[config.mk]
export PLATFORM = ihp-sg13g2
export DESIGN_NAME = seg_display_driver
export DESIGN_NICKNAME = d
export VERILOG_FILES = /design/src/rtl/seg_pkg.sv /design/src/rtl/bin2bcd_seq.sv /design/src/rtl/seg_display_driver.sv
export SDC_FILE = /design/constraint.sdc
export NUM_CORES = 1
export LEC_CHECK = 0
export BUFFER_PORTS_ARGS = -buffer_cell sg13g2_buf_2
export CAP_MARGIN = 20
export CELL_PAD_IN_SITES_DETAIL_PLACEMENT = 1
export CELL_PAD_IN_SITES_GLOBAL_PLACEMENT = 1
export CORE_MARGIN = 20
export CORE_UTILIZATION = 53
export CTS_CLUSTER_DIAMETER = 40
export CTS_CLUSTER_SIZE = 5
export DETAILED_ROUTE_END_ITERATION = 10
export PLACE_DENSITY = 0.95
export RECOVER_POWER = 50
export SKIP_LAST_GASP = 1
export SYNTH_ARGS = -nofsm -noshare
export SYNTH_HDL_FRONTEND = slang
export SYNTH_HIERARCHICAL = 1
export SYNTH_SLANG_ARGS = --single-unit
[constraint.sdc]
create_clock -name clk -period 1.9 [get_ports clk]
set_clock_uncertainty 0.05 [all_clocks]
set_input_delay 0.095 -clock clk [delete_from_list [all_inputs] [get_ports clk]]
set_output_delay 0.095 -clock clk [all_outputs]
set_load 0.01 [all_outputs]
[src/rtl/seg_pkg.sv]
`default_nettype none
// ============================================================================
// Module  : seg_pkg
// Purpose : Shared types and seven-segment constants for the display driver.
// Revision: 1.0 - initial release
// ============================================================================
package seg_pkg;

    typedef enum logic [1:0] {
        ST_IDLE = 2'd0,
        ST_CONV = 2'd1,
        ST_LOAD = 2'd2
    } conv_state_t;

    localparam int unsigned NUM_DIGITS = 3;

    // Active-low patterns, bit 6 = g ... bit 0 = a
    localparam logic [6:0] SEG_DIGIT_0 = 7'h40;
    localparam logic [6:0] SEG_DIGIT_1 = 7'h79;
    localparam logic [6:0] SEG_DIGIT_2 = 7'h24;
    localparam logic [6:0] SEG_DIGIT_3 = 7'h30;
    localparam logic [6:0] SEG_DIGIT_4 = 7'h19;
    localparam logic [6:0] SEG_DIGIT_5 = 7'h12;
    localparam logic [6:0] SEG_DIGIT_6 = 7'h02;
    localparam logic [6:0] SEG_DIGIT_7 = 7'h78;
    localparam logic [6:0] SEG_DIGIT_8 = 7'h00;
    localparam logic [6:0] SEG_DIGIT_9 = 7'h10;
    localparam logic [6:0] SEG_BLANK   = 7'h7F;

    function automatic logic [6:0] seg_decode(input logic [3:0] digit);
        logic [6:0] pattern;
        pattern = SEG_BLANK;
        case (digit)
            4'd0:    pattern = SEG_DIGIT_0;
            4'd1:    pattern = SEG_DIGIT_1;
            4'd2:    pattern = SEG_DIGIT_2;
            4'd3:    pattern = SEG_DIGIT_3;
            4'd4:    pattern = SEG_DIGIT_4;
            4'd5:    pattern = SEG_DIGIT_5;
            4'd6:    pattern = SEG_DIGIT_6;
            4'd7:    pattern = SEG_DIGIT_7;
            4'd8:    pattern = SEG_DIGIT_8;
            4'd9:    pattern = SEG_DIGIT_9;
            default: pattern = SEG_BLANK;
        endcase
        return pattern;
    endfunction

endpackage : seg_pkg
`default_nettype wire

[src/rtl/bin2bcd_seq.sv]
`default_nettype none
// ============================================================================
// Module  : bin2bcd_seq
// Purpose : Change-triggered sequential double-dabble, 7-bit binary to 3 BCD digits.
// Revision: 1.0 - initial release
// ============================================================================
module bin2bcd_seq
    import seg_pkg::*;
(
    input  logic       clk,
    input  logic       reset,
    input  logic [6:0] value,
    output logic       busy,
    output logic [3:0] hundreds,
    output logic [3:0] tens,
    output logic [3:0] ones
);

    conv_state_t r_state;
    conv_state_t w_state_next;

    logic [6:0]  r_shadow;
    logic [18:0] r_shift;      // {hundreds, tens, ones, binary}
    logic [2:0]  r_iter;
    logic [3:0]  r_hundreds;
    logic [3:0]  r_tens;
    logic [3:0]  r_ones;

    function automatic logic [18:0] dd_step(input logic [18:0] sr);
        logic [18:0] adj;
        adj = sr;
        for (int i = 0; i < 3; i++) begin
            if (adj[7 + 4*i +: 4] >= 4'd5) begin
                adj[7 + 4*i +: 4] = adj[7 + 4*i +: 4] + 4'd3;
            end
        end
        return {adj[17:0], 1'b0};
    endfunction

    always_ff @(posedge clk or posedge reset) begin
        if (reset) begin
            r_state <= ST_IDLE;
        end else begin
            r_state <= w_state_next;
        end
    end

    always_comb begin
        w_state_next = r_state;
        case (r_state)
            ST_IDLE: if (value != r_shadow) w_state_next = ST_CONV;
            ST_CONV: if (r_iter == 3'd6)    w_state_next = ST_LOAD;
            ST_LOAD: w_state_next = ST_IDLE;
            default: w_state_next = ST_IDLE;
        endcase
    end

    always_ff @(posedge clk or posedge reset) begin
        if (reset) begin
            r_shadow   <= 7'd0;
            r_shift    <= 19'd0;
            r_iter     <= 3'd0;
            r_hundreds <= 4'd0;
            r_tens     <= 4'd0;
            r_ones     <= 4'd0;
        end else begin
            case (r_state)
                ST_IDLE: begin
                    if (value != r_shadow) begin
                        r_shadow <= value;
                        r_shift  <= {12'd0, value};
                        r_iter   <= 3'd0;
                    end
                end
                ST_CONV: begin
                    r_shift <= dd_step(r_shift);
                    r_iter  <= r_iter + 3'd1;
                end
                ST_LOAD: begin
                    r_hundreds <= r_shift[18:15];
                    r_tens     <= r_shift[14:11];
                    r_ones     <= r_shift[10:7];
                end
                default: ;
            endcase
        end
    end

    assign busy     = (r_state != ST_IDLE);
    assign hundreds = r_hundreds;
    assign tens     = r_tens;
    assign ones     = r_ones;

endmodule : bin2bcd_seq
`default_nettype wire

[src/rtl/seg_display_driver.sv]
`default_nettype none
// ============================================================================
// Module  : seg_display_driver
// Purpose : Multiplexed 3-digit seven-segment driver with leading-zero blanking.
// Revision: 1.0 - initial release
// ============================================================================
module seg_display_driver
    import seg_pkg::*;
#(
    parameter int REFRESH_DIV = 100000
) (
    input  logic       clk,
    input  logic       reset,
    input  logic [6:0] value,
    input  logic       blank,
    output logic [6:0] seg,
    output logic [3:0] an,
    output logic       busy
);

    localparam int PRESC_W = (REFRESH_DIV > 1) ? $clog2(REFRESH_DIV) : 1;

    logic [PRESC_W-1:0] r_presc;
    logic [1:0]         r_sel;
    logic [3:0]         w_hundreds;
    logic [3:0]         w_tens;
    logic [3:0]         w_ones;
    logic [3:0]         w_digit;
    logic               w_blanked;

    bin2bcd_seq u_bin2bcd (
        .clk      (clk),
        .reset    (reset),
        .value    (value),
        .busy     (busy),
        .hundreds (w_hundreds),
        .tens     (w_tens),
        .ones     (w_ones)
    );

    always_ff @(posedge clk or posedge reset) begin
        if (reset) begin
            r_presc <= '0;
            r_sel   <= 2'd0;
        end else if (r_presc == PRESC_W'(REFRESH_DIV - 1)) begin
            r_presc <= '0;
            r_sel   <= (r_sel == 2'(NUM_DIGITS - 1)) ? 2'd0 : r_sel + 2'd1;
        end else begin
            r_presc <= r_presc + 1'b1;
        end
    end

    // Ones is never leading-zero blanked so a value of 0 still shows "0"
    always_comb begin
        w_digit   = w_ones;
        w_blanked = blank;
        case (r_sel)
            2'd1: begin
                w_digit   = w_tens;
                w_blanked = blank || ((w_hundreds == 4'd0) && (w_tens == 4'd0));
            end
            2'd2: begin
                w_digit   = w_hundreds;
                w_blanked = blank || (w_hundreds == 4'd0);
            end
            default: ;
        endcase
    end

    assign an  = w_blanked ? 4'b1111   : ~(4'b0001 << r_sel);
    assign seg = w_blanked ? SEG_BLANK : seg_decode(w_digit);

endmodule : seg_display_driver
`default_nettype wire

# Yosys cells after proc, flatten, opt, wreduce, memory -nomap -nowiden
# Memories as Yosys holds them, arrays and structs flattened.
# Index checks and enable logic that the tools add are counted.
# totals
reg_bits	62
latch_bits	0
ram_bits	0
romBits	112
in_bits	10
output_inout_bits	12
elab_cells	57
mem_count	1
# memory_table
name	words	width	read_ports	rd_clocked_by_memory_dff	write_ports	line	rtl
(no name shown)	16	7	1	0	0	seg_pkg.sv:33	case (digit)
# classes
n_addsub	6
n_mul	0
n_div	0
magnitude_cmp	3
n_eq_ne	9
n_shift	1
mux	16
bitwise	1
reduce_logical	11
# ops
op	n
$pmux W19 S2	1
$mux W19	1
$add A17 B1 Y17 const B	1
$eq A17 B17 Y1 const B	1
$mux W17	1
$ge A4 B3 Y1 const B	3
$mux W4	3
$add A4 B2 Y4 const B	2
$logic_not A4 Y1	2
$pmux W4 S2	1
$mux W7	1
$ne A7 B7 Y1	1
$mux W2	3
$mux W3	2
$pmux W3 S2	1
$reduce_and A2 Y1	3
$eq A2 B1 Y1 const B	2
$eq A2 B2 Y1 const B	2
$ne A2 B1 Y1 const B	2
$not A4 Y4	1
$pmux W2 S2	1
$reduce_bool A2 Y1	2
$shl A1 B2 Y4 const A	1
$add A3 B1 Y3 const B	1
7 further kinds	8

# Longest topological paths before layout
# Gate-level depths: netlist of the first run.
# logic_depth
word_depth	5
ltp_mapped	7
mapped_depth_nobuf	5

# Cells and area by module
# The synthesis of the first run kept the hierarchy.
# modules_own_cells
mod	instances	cells_each	area_per_inst_um2	seq_area_each_um2
bin2bcd_seq	1	182	3734.0	2106.5
seg_display_driver	1	138	2179.1	930.8

# Worst setup path after synthesis of the first run
# Ideal clock, no wire load.
# synth_path
path_kind	register to output
from	register r_sel[1]
to	output seg[3]
arrival_ps	1088
required_ps	1755
path_slack_ps	667
path_stages_with_launch	8
n_path_buf	2
path_cell_list	dfrbpq_1 buf_2 mux2_1 mux2_1 buf_2 and2_1 o21ai_1 nand4_1
# synth_between
elab_chain_len	4
word_cells_on_any_way	6
cone_classes	eq/ne (2); mux (3); memory (1)
# synth_rtl
element	line	rtl
start, declared	seg_display_driver.sv:24	logic [1:0] r_sel;
start signal, assigned	seg_display_driver.sv:47	r_sel <= (r_sel == 2'(NUM_DIGITS - 1)) ? 2'd0 : r_sel + 2'd1;
$eq A2 B2 Y1 or $eq A2 B1 Y1 (tied branches)	seg_display_driver.sv:57	case (r_sel)
$pmux W4 S2	seg_display_driver.sv:57	
$mem_v2 Z16 W7	n/a	
$mux W7 *	seg_display_driver.sv:71	assign seg = w_blanked ? SEG_BLANK : seg_decode(w_digit);
end, declared	seg_display_driver.sv:16	output logic [6:0] seg,
# Every way passes the cells marked *; elsewhere a longest branch is shown, timed or not.

# Final worst setup path of the first run
# Same ends and word-level chain as after synthesis.

==> impl_metrics.env, run 1 <==
export IMPL_ant_nets=0
export IMPL_portBuffers=21
export IMPL_synthesis_instances=320
export IMPL_synth_area_mux_share_pct=14.0
export IMPL_status="complete, but fails checks"
export IMPL_r2r_setup_slack_ns=0.47
export IMPL_crit_path_max_fanout=8
export IMPL_first_pass_iters=4
export IMPL_core_mm2=0.0107
export IMPL_die_y_um=146
export IMPL_rsz0062_at_grt="false"
export IMPL_tritoncts="done"
export IMPL_antenna_cells=0
export IMPL_initial_core_util_pct=55.1
export IMPL_syn_to_final_growth_pct=12.7
export IMPL_cap_violations=0
export IMPL_die_w_um=146
export IMPL_path_buf_inv=3
export IMPL_path_clk_slew_ns=0.03
export IMPL_cp_startpoint="r_sel[1]"
export IMPL_register_area_mm2=0.00304
export IMPL_nNetsFinal=383
export IMPL_final_common_cell="dfrbpq_1"
export IMPL_crit_type="flip-flop to primary output"
export IMPL_endpoint_kind="primary output"
export IMPL_dr_total_vias=2466
export IMPL_synthSimpleGateAreaFrac_pct=16.6
export IMPL_dpl_hpwl_um=7380
export IMPL_track_usage_pct=7.27
export IMPL_ys_types=31
export IMPL_cp_endpoint="seg[3]"
export IMPL_cts_root_buf="buf_4"
export IMPL_crit_cells=8
export IMPL_drv_slew=0
export IMPL_row_count=27
export IMPL_grt_pass1_wl_um=17300
export IMPL_required_ns=1.75
export IMPL_wl_per_cell_um=28.6
export IMPL_nWellTaps=0
export IMPL_layout_common_cells="62 x dfrbpq_1, 39 x mux2_1, 25 x nor2_1"
export IMPL_rr_worst_depth=5
export IMPL_synth_compound_area_share_pct=8.10
export IMPL_wl_metal4_um=215
export IMPL_routed_wl_um=10700
export IMPL_synth_comb_area_leader="simple AND/OR/NAND/NOR gates"
export IMPL_antenna_found_initial=0
export IMPL_drv_fanout=1
export IMPL_cts_buffers=17
export IMPL_worst_pin_slew_ns=0.373
export IMPL_nFillCells=658
export IMPL_clkLatencyLatePin_ns=0.33
export IMPL_p_leak_nw=257
export IMPL_postCtsSetupBuffers=0
export IMPL_wl_metal3_um=3910
export IMPL_syn_num_nets=330
export IMPL_cts_sinks=62
export IMPL_slew_headroom_pct=85.1
export IMPL_hold_path_class="flip-flop to flip-flop"
export IMPL_fin_crit_ns=1.76
export IMPL_grt_pass1_vias=2549
export IMPL_violations="fanout limit"
export IMPL_setup_tns_ns=0
export IMPL_hold_viol_final=0
export IMPL_drcViolationCount=0
export IMPL_arrival_ns=1.61
export IMPL_cts_max_level=4
export IMPL_hold_start="r_presc[3]"
export IMPL_drt_initial_drc_count=114
export IMPL_max_stage_delay_ns=0.26
export IMPL_post_place_ws_ns=0.314
export IMPL_ys_warn_count=4
export IMPL_reg2reg_from="r_presc[0]"
export IMPL_drive_above_1_share_pct=13.7
export IMPL_overflow=0
export IMPL_max_freq_mhz=570
export IMPL_timing_final_crit_share_pct=92.4
export IMPL_critPathLaunchType="flip-flop"
export IMPL_reg2reg_to="r_presc[13]"
export IMPL_io_pins=22
export IMPL_vias_per_cell=6.61
export IMPL_vdd_drop_max_uv=6480
export IMPL_finalWorstSetupSlack_ns=0.144
export IMPL_power_density_mw_per_mm2=714
export IMPL_syn_area_mm2=0.00591
export IMPL_ys_ff_latch=62
export IMPL_crit_family="buffers and inverters"
export IMPL_cp_cell_sequence="buf_8, mux2_1, mux2_1, buf_2, and2_1, o21ai_1, nand4_1, buf_2"
export IMPL_cpMaxStageDelayCell="dfrbpq_1"
export IMPL_synth_seq_area_share_pct=51.4
export IMPL_cts_buffer_depth=2
export IMPL_syn_avg_cell_area_um2=18.5
export IMPL_grt_max_degree=17
export IMPL_wl_metal2_um=6560
export IMPL_multiInputGateArea_mm2=0.00264
export IMPL_gp_congestion=0.500
export IMPL_synthXorXnorAreaFrac_pct=5.89
export IMPL_die_area_mm2=0.0212
export IMPL_setup_violations=0
[how the worst min path moves through the flow]
stage	to	slack [ns]	cells past startpoint
after global placement	r_presc[3]	0.22	1
after global routing	r_presc[3]	0.26	1
after floorplan	u_bin2bcd/r_shadow[1]	0.17	1
after CTS	r_presc[3]	0.23	1
final	r_presc[3]	0.23	1
after detailed placement	r_presc[3]	0.22	1
[where the power goes]
group	internal (W)	switching [W]
Combinational	0.000626	0.000601
Clock	0.000636	0.000367
Sequential	0.00229	0.000234
[per-stage QoR]
step / hold slack [ns] / utilization (%) / power, W / std cells / cell area (um^2)
2_1_floorplan: 0.174 / - / 0.00341 / 320 / 5910
3_3_place_gp: 0.219 / 56.9 / 0.00362 / 346 / 6100
3_5_place_dp: 0.223 / 56.9 / 0.00371 / 346 / 6100
4_1_cts: 0.232 / 61.9 / 0.00474 / 373 / 6640
5_1_grt: 0.256 / 62.1 / 0.00499 / 373 / 6660
6_report: 0.230 / 62.1 / 0.00476 / 373 / 6660
[logic make-up (layout without fill, tap and decap cells)]
| family | after synthesis | in the layout |
|---|---|---|
| simple gates | 108 | 108 |
| mux | 45 | 45 |
| xor+xnor | 24 | 24 |
| compound gates | 48 | 48 |
| flops | 62 | 62 |
| buf+inv | 33 | 86 |
[routing by layer]
metal | vias to the layer above | share of wire (%) | track usage (%)
Metal4 | 2 | 2.0 | 0
Metal1 | 1262 | - | -
Metal5 | - | 0.019 | 0
Metal3 | 36 | 37 | 8.96
Metal2 | 1166 | 61 | 21.7
[registers in the layout, indices dropped and copies added, names as in the netlist]
signal,cells
u_bin2bcd/r_iter,3
u_bin2bcd/ones,4
r_presc,17
r_sel,2
u_bin2bcd/hundreds,4
u_bin2bcd/r_shift,19
u_bin2bcd/r_state,2
u_bin2bcd/r_shadow,7
u_bin2bcd/tens,4
[Yosys cell counts (all sizes together)]
cell / instances / area (um^2)
xnor2: 17 / 247
nor3: 6 / 54.4
nand4: 5 / 54.4
nor2: 25 / 181
nand2b: 4 / 36.3
or2: 5 / 45.4
a21oi: 15 / 142
o21ai: 22 / 200
nand3: 9 / 81.6
xor2: 7 / 102
a21o: 10 / 127
a22oi: 1 / 10.8
or3: 1 / 14.5
nor2b: 8 / 72.6
nand2: 22 / 160
or4: 1 / 14.5
and4: 2 / 29.0
and2: 6 / 54.4
mux2: 45 / 827
nor4: 10 / 131
dfrbpq: 62 / 3040
inv: 19 / 103
nand3b: 1 / 12.7
buf: 14 / 138
and3: 3 / 38.1
[what timing repair did]
action / in CTS / in global routing
setup endpoints to repair: 1 / 3
hold buffers: 8 / 0
endpoints found under the hold margin: 8 / 0
resized for setup: 1 / 5
[cell type report]
class                      count  area share, %
clock buffer                  17           5.88
clock inverter                 2          0.163
inverter                      19           1.55
multi-input combinational    225           39.7
sequential                    62           45.6
timing repair buffer          48           7.16
Note: power is estimated with default switching activity, not from simulation.
==> inputs of run 2 (changes only) <==
Settings changed: CORE_UTILIZATION 53 to 45, PLACE_DENSITY 0.95 to 0.88.
Clock period 1.9 ns to 1.6 ns, I/O delays scaled along.
==> run 2 against run 1 <==
Compared with the run above:
- the flow still finishes with violations (fanout limit)
- via count is essentially flat
- utilization shrank 7.9 points
- register-to-register slack lost 0.16 ns
- clock power grew 18%
- global-route usage shrank 1.3 points
- count of clock-buffer cells in the layout is the same
- cell area grew 1.9%
- non-clock buffer count grew 13
- setup slack lost 0.085 ns
- die area grew 13%
- first-iteration DRC count shrank 18%
- largest power group unchanged
==> impl_metrics.env, run 2 (synthesized netlist as in run 1, its figures left out) <==
export IMPL_nNetsFinal=396
export IMPL_internal_power_w=0.00428
export IMPL_drt_initial_drc_count=94
export IMPL_portBuffers=21
export IMPL_reg2reg_to="r_presc[13]"
export IMPL_p_comb_share_pct=26.4
export IMPL_setup_tns_ns=0
export IMPL_dr_total_vias=2464
export IMPL_critPathLaunchType="flip-flop"
export IMPL_dpl_hpwl_um=7260
export IMPL_row_count=29
export IMPL_core_mm2=0.0125
export IMPL_rr_worst_depth=5
export IMPL_vdd_drop_max_uv=7330
export IMPL_power_density_mw_per_mm2=835
export IMPL_cp_endpoint="seg[3]"
export IMPL_status="complete, but fails checks"
export IMPL_io_pins=22
export IMPL_overflow=0
export IMPL_wl_per_cell_um=25.7
export IMPL_max_flop_register="u_bin2bcd/r_shift"
export IMPL_worst_pin_slew_ns=0.369
export IMPL_wl_metal2_um=5780
export IMPL_cts_max_level=4
export IMPL_wl_metal3_um=3960
export IMPL_gp_congestion=0.490
export IMPL_die_w_um=155
export IMPL_hold_path_class="flip-flop to flip-flop"
export IMPL_top_regs="u_bin2bcd/r_shift x19, r_presc x17, u_bin2bcd/r_shadow x7"
export IMPL_clockPowerShare_pct=20.9
export IMPL_largest_reg_flops=19
export IMPL_setup_violations=0
export IMPL_wl_metal4_um=175
export IMPL_cts_buffer_depth=2
export IMPL_crit_type="flip-flop to primary output"
export IMPL_path_clk_slew_ns=0.03
export IMPL_first_pass_iters=4
export IMPL_final_common_cell="dfrbpq_1"
export IMPL_cap_violations=0
export IMPL_slew_headroom_pct=85.3
export IMPL_drcViolationCount=0
export IMPL_cts_buffers=17
export IMPL_tritoncts="done"
export IMPL_antenna_cells=0
export IMPL_layout_common_cells="60 x dfrbpq_1, 35 x mux2_1, 26 x buf_1"
export IMPL_drive_above_1_share_pct=15.8
export IMPL_grt_pass1_vias=2611
export IMPL_drv_slew=0
export IMPL_nWellTaps=0
export IMPL_syn_to_final_growth_pct=14.8
export IMPL_grt_max_degree=17
export IMPL_grt_pass1_wl_um=16200
export IMPL_initial_core_util_pct=47.2
export IMPL_p_sw_w=0.00139
export IMPL_r2r_setup_slack_ns=0.31
export IMPL_drv_fanout=1
export IMPL_die_y_um=155
export IMPL_timing_final_crit_share_pct=96.3
export IMPL_violations="fanout limit"
export IMPL_clkLatencyLatePin_ns=0.33
export IMPL_nFillCells=795
export IMPL_die_area_mm2=0.0239
export IMPL_ant_nets=0
export IMPL_switching_share_pct=24.6
export IMPL_required_ns=1.47
export IMPL_endpoint_kind="primary output"
export IMPL_seq_power_share_pct=52.7
export IMPL_rsz0062_at_grt="true"
export IMPL_utilization_pct=54.2
export IMPL_hold_viol_final=0
export IMPL_routed_wl_um=9920
export IMPL_fin_crit_ns=1.54
export IMPL_antenna_found_initial=0
export IMPL_cts_sinks=62
export IMPL_arrival_ns=1.41
export IMPL_max_freq_mhz=649
export IMPL_crit_path_max_fanout=8
export IMPL_reg2reg_from="r_presc[0]"
export IMPL_cp_startpoint="r_sel[1]"
export IMPL_vias_per_cell=6.38
export IMPL_cts_root_buf="buf_4"
export IMPL_track_usage_pct=5.94
export IMPL_p_leak_nw=362
run 2: changes by cell type in the layout (fill, tap and decap cells not counted):
cell      change
buf_1         +9
buf_2         +3
buf_8         +1
dfrbpq_1      -2
dfrbpq_2      +2
mux2_1        -4
mux2_2        +4
nor2b_1       -1
nor2b_2       +1
nor3_1        +1
nor3_2        -1
run 2: worst max-delay path: stages (launching register included):
cell      delay, ns
dfrbpq_2       0.20
buf_8          0.09
mux2_1         0.15
mux2_2         0.19
or2_1          0.15
nand2_1        0.07
nand4_1        0.11
buf_2          0.11
run 2: how the worst min path moves through the flow:
| stage | from | to | cells past startpoint |
|---|---|---|---|
| 2_1_floorplan | value[1] | u_bin2bcd/r_shadow[1] | 1 |
| 3_3_place_gp | r_presc[3] | r_presc[3] | 1 |
| 3_5_place_dp | r_presc[3] | r_presc[3] | 1 |
| 4_1_cts | r_presc[3] | r_presc[3] | 1 |
| 5_1_grt | r_presc[13] | r_presc[13] | 1 |
| 6_report | r_presc[3] | r_presc[3] | 1 |
run 2: stage by stage:
stage	instance area [um^2]	instances	worst slack (ns)	hold WS, ns	power (W)
final	6790	386	0.0588	0.236	0.00567
after global routing	6790	386	-0.0392	0.257	0.00596
after CTS	6700	378	0.00872	0.242	0.00563
after detailed placement	6130	349	0.224	0.230	0.00440
after global placement	6130	349	0.300	0.220	0.00431
after floorplan	5910	320	0.382	0.159	0.00405
run 2: power by group through the flow:
stage	Clock (W)	Sequential (W)	Combinational [W]
4_1_cts	0.00120	0.00299	0.00144
2_1_floorplan	0	0.00292	0.00114
3_3_place_gp	0	0.00299	0.00132
5_1_grt	0.00127	0.00303	0.00165
6_report	0.00118	0.00298	0.00150
3_5_place_dp	0	0.00301	0.00140
run 2: cell type report:
cell class,count,area (um^2),share of cell area (%)
Inverter,19,103,1.52
Timing Repair Buffer,61,593,8.74
Sequential cell,62,3040,44.8
Multi-Input combinational cell,225,2650,39.0
Clock inverter,2,10.9,0.160
Clock buffer,17,392,5.78
run 2: metal layers:
layer / up-vias / share of wire [%] / track usage (%)
Metal1: 1284 / - / -
Metal2: 1146 / 58 / 16.0
Metal5: - / 0 / 0
Metal3: 34 / 40 / 8.66
Metal4: 0 / 1.8 / 0
run 2: what timing repair did:
item	CTS	global route
setup endpoints to repair	7	7
setup buffers	2	8
endpoints found under the hold margin	11	0
pin swaps	0	3
hold buffers	8	0
resized for setup	6	8
==> inputs of run 3 (changes only) <==
Settings changed: CTS_BUF_LIST from default to sg13g2_buf_16.
==> run 3 against run 2 <==
Compared with the run above:
- the flow still finishes with violations (fanout limit)
- count of clock-buffer cells in the layout is the same
- critical path type unchanged
- die area is the same
- global-route usage grew 0.67 points
==> impl_metrics.env, run 3 (synthesized netlist as in run 1, its figures left out) <==
export IMPL_status="complete, but fails checks"
export IMPL_violations="fanout limit"
export IMPL_row_count=29
export IMPL_vias_per_cell=6.75
export IMPL_crit_type="flip-flop to primary output"
export IMPL_vdd_drop_max_uv=6800
export IMPL_holdPathEnd="u_bin2bcd/r_shadow[2]"
export IMPL_ant_nets=0
export IMPL_track_usage_pct=6.61
export IMPL_setup_tns_ns=0
export IMPL_nNetsFinal=378
export IMPL_max_flop_register="u_bin2bcd/r_shift"
export IMPL_core_mm2=0.0125
export IMPL_clkLatencyLatePin_ns=0.21
export IMPL_reg2reg_from="r_presc[10]"
export IMPL_drt_initial_drc_count=166
export IMPL_grt_pass1_vias=2645
export IMPL_final_common_cell="dfrbpq_1"
export IMPL_drv_fanout=1
export IMPL_path_buf_inv=3
export IMPL_rsz0062_at_grt="false"
export IMPL_initial_core_util_pct=47.2
export IMPL_tritoncts="done"
export IMPL_cp_startpoint="r_sel[1]"
export IMPL_cts_max_level=4
export IMPL_gp_congestion=0.490
export IMPL_reg2reg_to="r_sel[1]"
export IMPL_dr_total_vias=2485
export IMPL_first_pass_iters=4
export IMPL_wl_per_cell_um=30.0
export IMPL_post_place_ws_ns=0.224
export IMPL_critPathLaunchType="flip-flop"
export IMPL_power_density_mw_per_mm2=942
export IMPL_io_pins=22
export IMPL_max_stage_delay_ns=0.21
export IMPL_worst_pin_slew_ns=0.360
export IMPL_antenna_cells=0
export IMPL_die_w_um=155
export IMPL_cts_sinks=62
export IMPL_drcViolationCount=0
export IMPL_holdPathStages=2
export IMPL_p_leak_nw=363
export IMPL_drv_slew=0
export IMPL_r2r_setup_slack_ns=0.20
export IMPL_top_regs="u_bin2bcd/r_shift x19, r_presc x17, u_bin2bcd/r_shadow x7"
export IMPL_antenna_found_initial=0
export IMPL_grt_max_degree=17
export IMPL_cts_root_buf="buf_16"
export IMPL_finalWorstSetupSlack_ns=0.118
export IMPL_setup_violations=0
export IMPL_slew_headroom_pct=85.6
export IMPL_dpl_hpwl_um=7260
export IMPL_hold_start="value[2]"
export IMPL_syn_to_final_growth_pct=17.2
export IMPL_fin_crit_ns=1.48
export IMPL_cap_violations=0
export IMPL_required_ns=1.47
export IMPL_cpMaxStageDelayCell="dfrbpq_2"
export IMPL_crit_path_max_fanout=8
export IMPL_hold_viol_final=0
export IMPL_place_area_mm2=0.00613
export IMPL_crit_top_cell="mux2_1"
export IMPL_timing_final_crit_share_pct=92.6
export IMPL_die_area_mm2=0.0239
export IMPL_grt_pass1_wl_um=17800
export IMPL_hold_path_class="input pin to flip-flop"
export IMPL_endpoint_kind="primary output"
export IMPL_max_freq_mhz=675
export IMPL_cts_buffer_depth=2
export IMPL_layout_common_cells="61 x dfrbpq_1, 38 x mux2_1, 25 x nor2_1"
export IMPL_fin_area_mm2=0.00693
export IMPL_path_clk_slew_ns=0.02
export IMPL_routed_wl_um=11000
export IMPL_crit_family="buffers and inverters"
export IMPL_cts_buffers=17
export IMPL_finalPower_w=0.00652
export IMPL_die_y_um=155
export IMPL_nWellTaps=0
export IMPL_rr_worst_depth=4
export IMPL_arrival_ns=1.35
export IMPL_drive_above_1_share_pct=14.1
export IMPL_portBuffers=21
export IMPL_cp_cell_sequence="buf_8, mux2_1, mux2_1, buf_1, nor2_1, o21ai_1, nand4_1, buf_2"
export IMPL_overflow=0
export IMPL_largest_reg_flops=19
-- run 3: how the worst max path moves through the flow --
stage / to / slack [ns] / cells past startpoint
global placement: seg[1] / 0.30 / 8
detailed placement: seg[5] / 0.22 / 7
global route: seg[5] / 0.007 / 8
finish: seg[5] / 0.12 / 8
CTS: seg[5] / 0.02 / 7
floorplan: seg[3] / 0.38 / 7
-- run 3: timing repair --
item,in CTS,in global routing
hold buffers,0,0
gates resized for setup,2,2
setup buffers,0,0
setup endpoints to repair,5,6
-- run 3: per-layer routing --
layer | up-vias | wire (um) | track usage, %
Metal1 | 1250 | - | -
Metal4 | 0 | 301 | 0.116
Metal3 | 48 | 4160 | 8.62
Metal5 | - | 0 | 0
Metal2 | 1187 | 6560 | 19.0
-- run 3: power by group --
group          internal, W  total, W  switching (W)
Combinational     0.000734   0.00144       0.000705
Sequential         0.00273   0.00300       0.000273
Clock              0.00153   0.00208       0.000553
Total              0.00499   0.00652        0.00153
-- run 3: through the flow --
| step | std cells | utilization [%] | hold slack (ns) |
|---|---|---|---|
| global route | 368 | 55.3 | 0.0264 |
| finish | 368 | 55.3 | 0.0415 |
| CTS | 368 | 55.3 | 0.0192 |
| floorplan | 320 | - | 0.159 |
| global placement | 349 | 49.0 | 0.220 |
| detailed placement | 349 | 49.0 | 0.230 |
-- run 3: cell type report --
| cell class | count | area [um^2] |
|---|---|---|
| clock buffers | 17 | 771 |
| clock inverters | 2 | 10.9 |
| fillers | 774 | 5590 |
| inverters | 19 | 103 |
| multi-input cells | 225 | 2640 |
| flip-flops and latches | 62 | 3040 |
| repair buffers | 43 | 368 |
-- run 3: worst reg2reg max path: cells and delay by family (launching register included) --
| family | cells | stage delay (ns) |
|---|---|---|
| and+or+nand+nor | 3 | 0.81 |
| DFF | 1 | 0.20 |
| muxes | 1 | 0.22 |
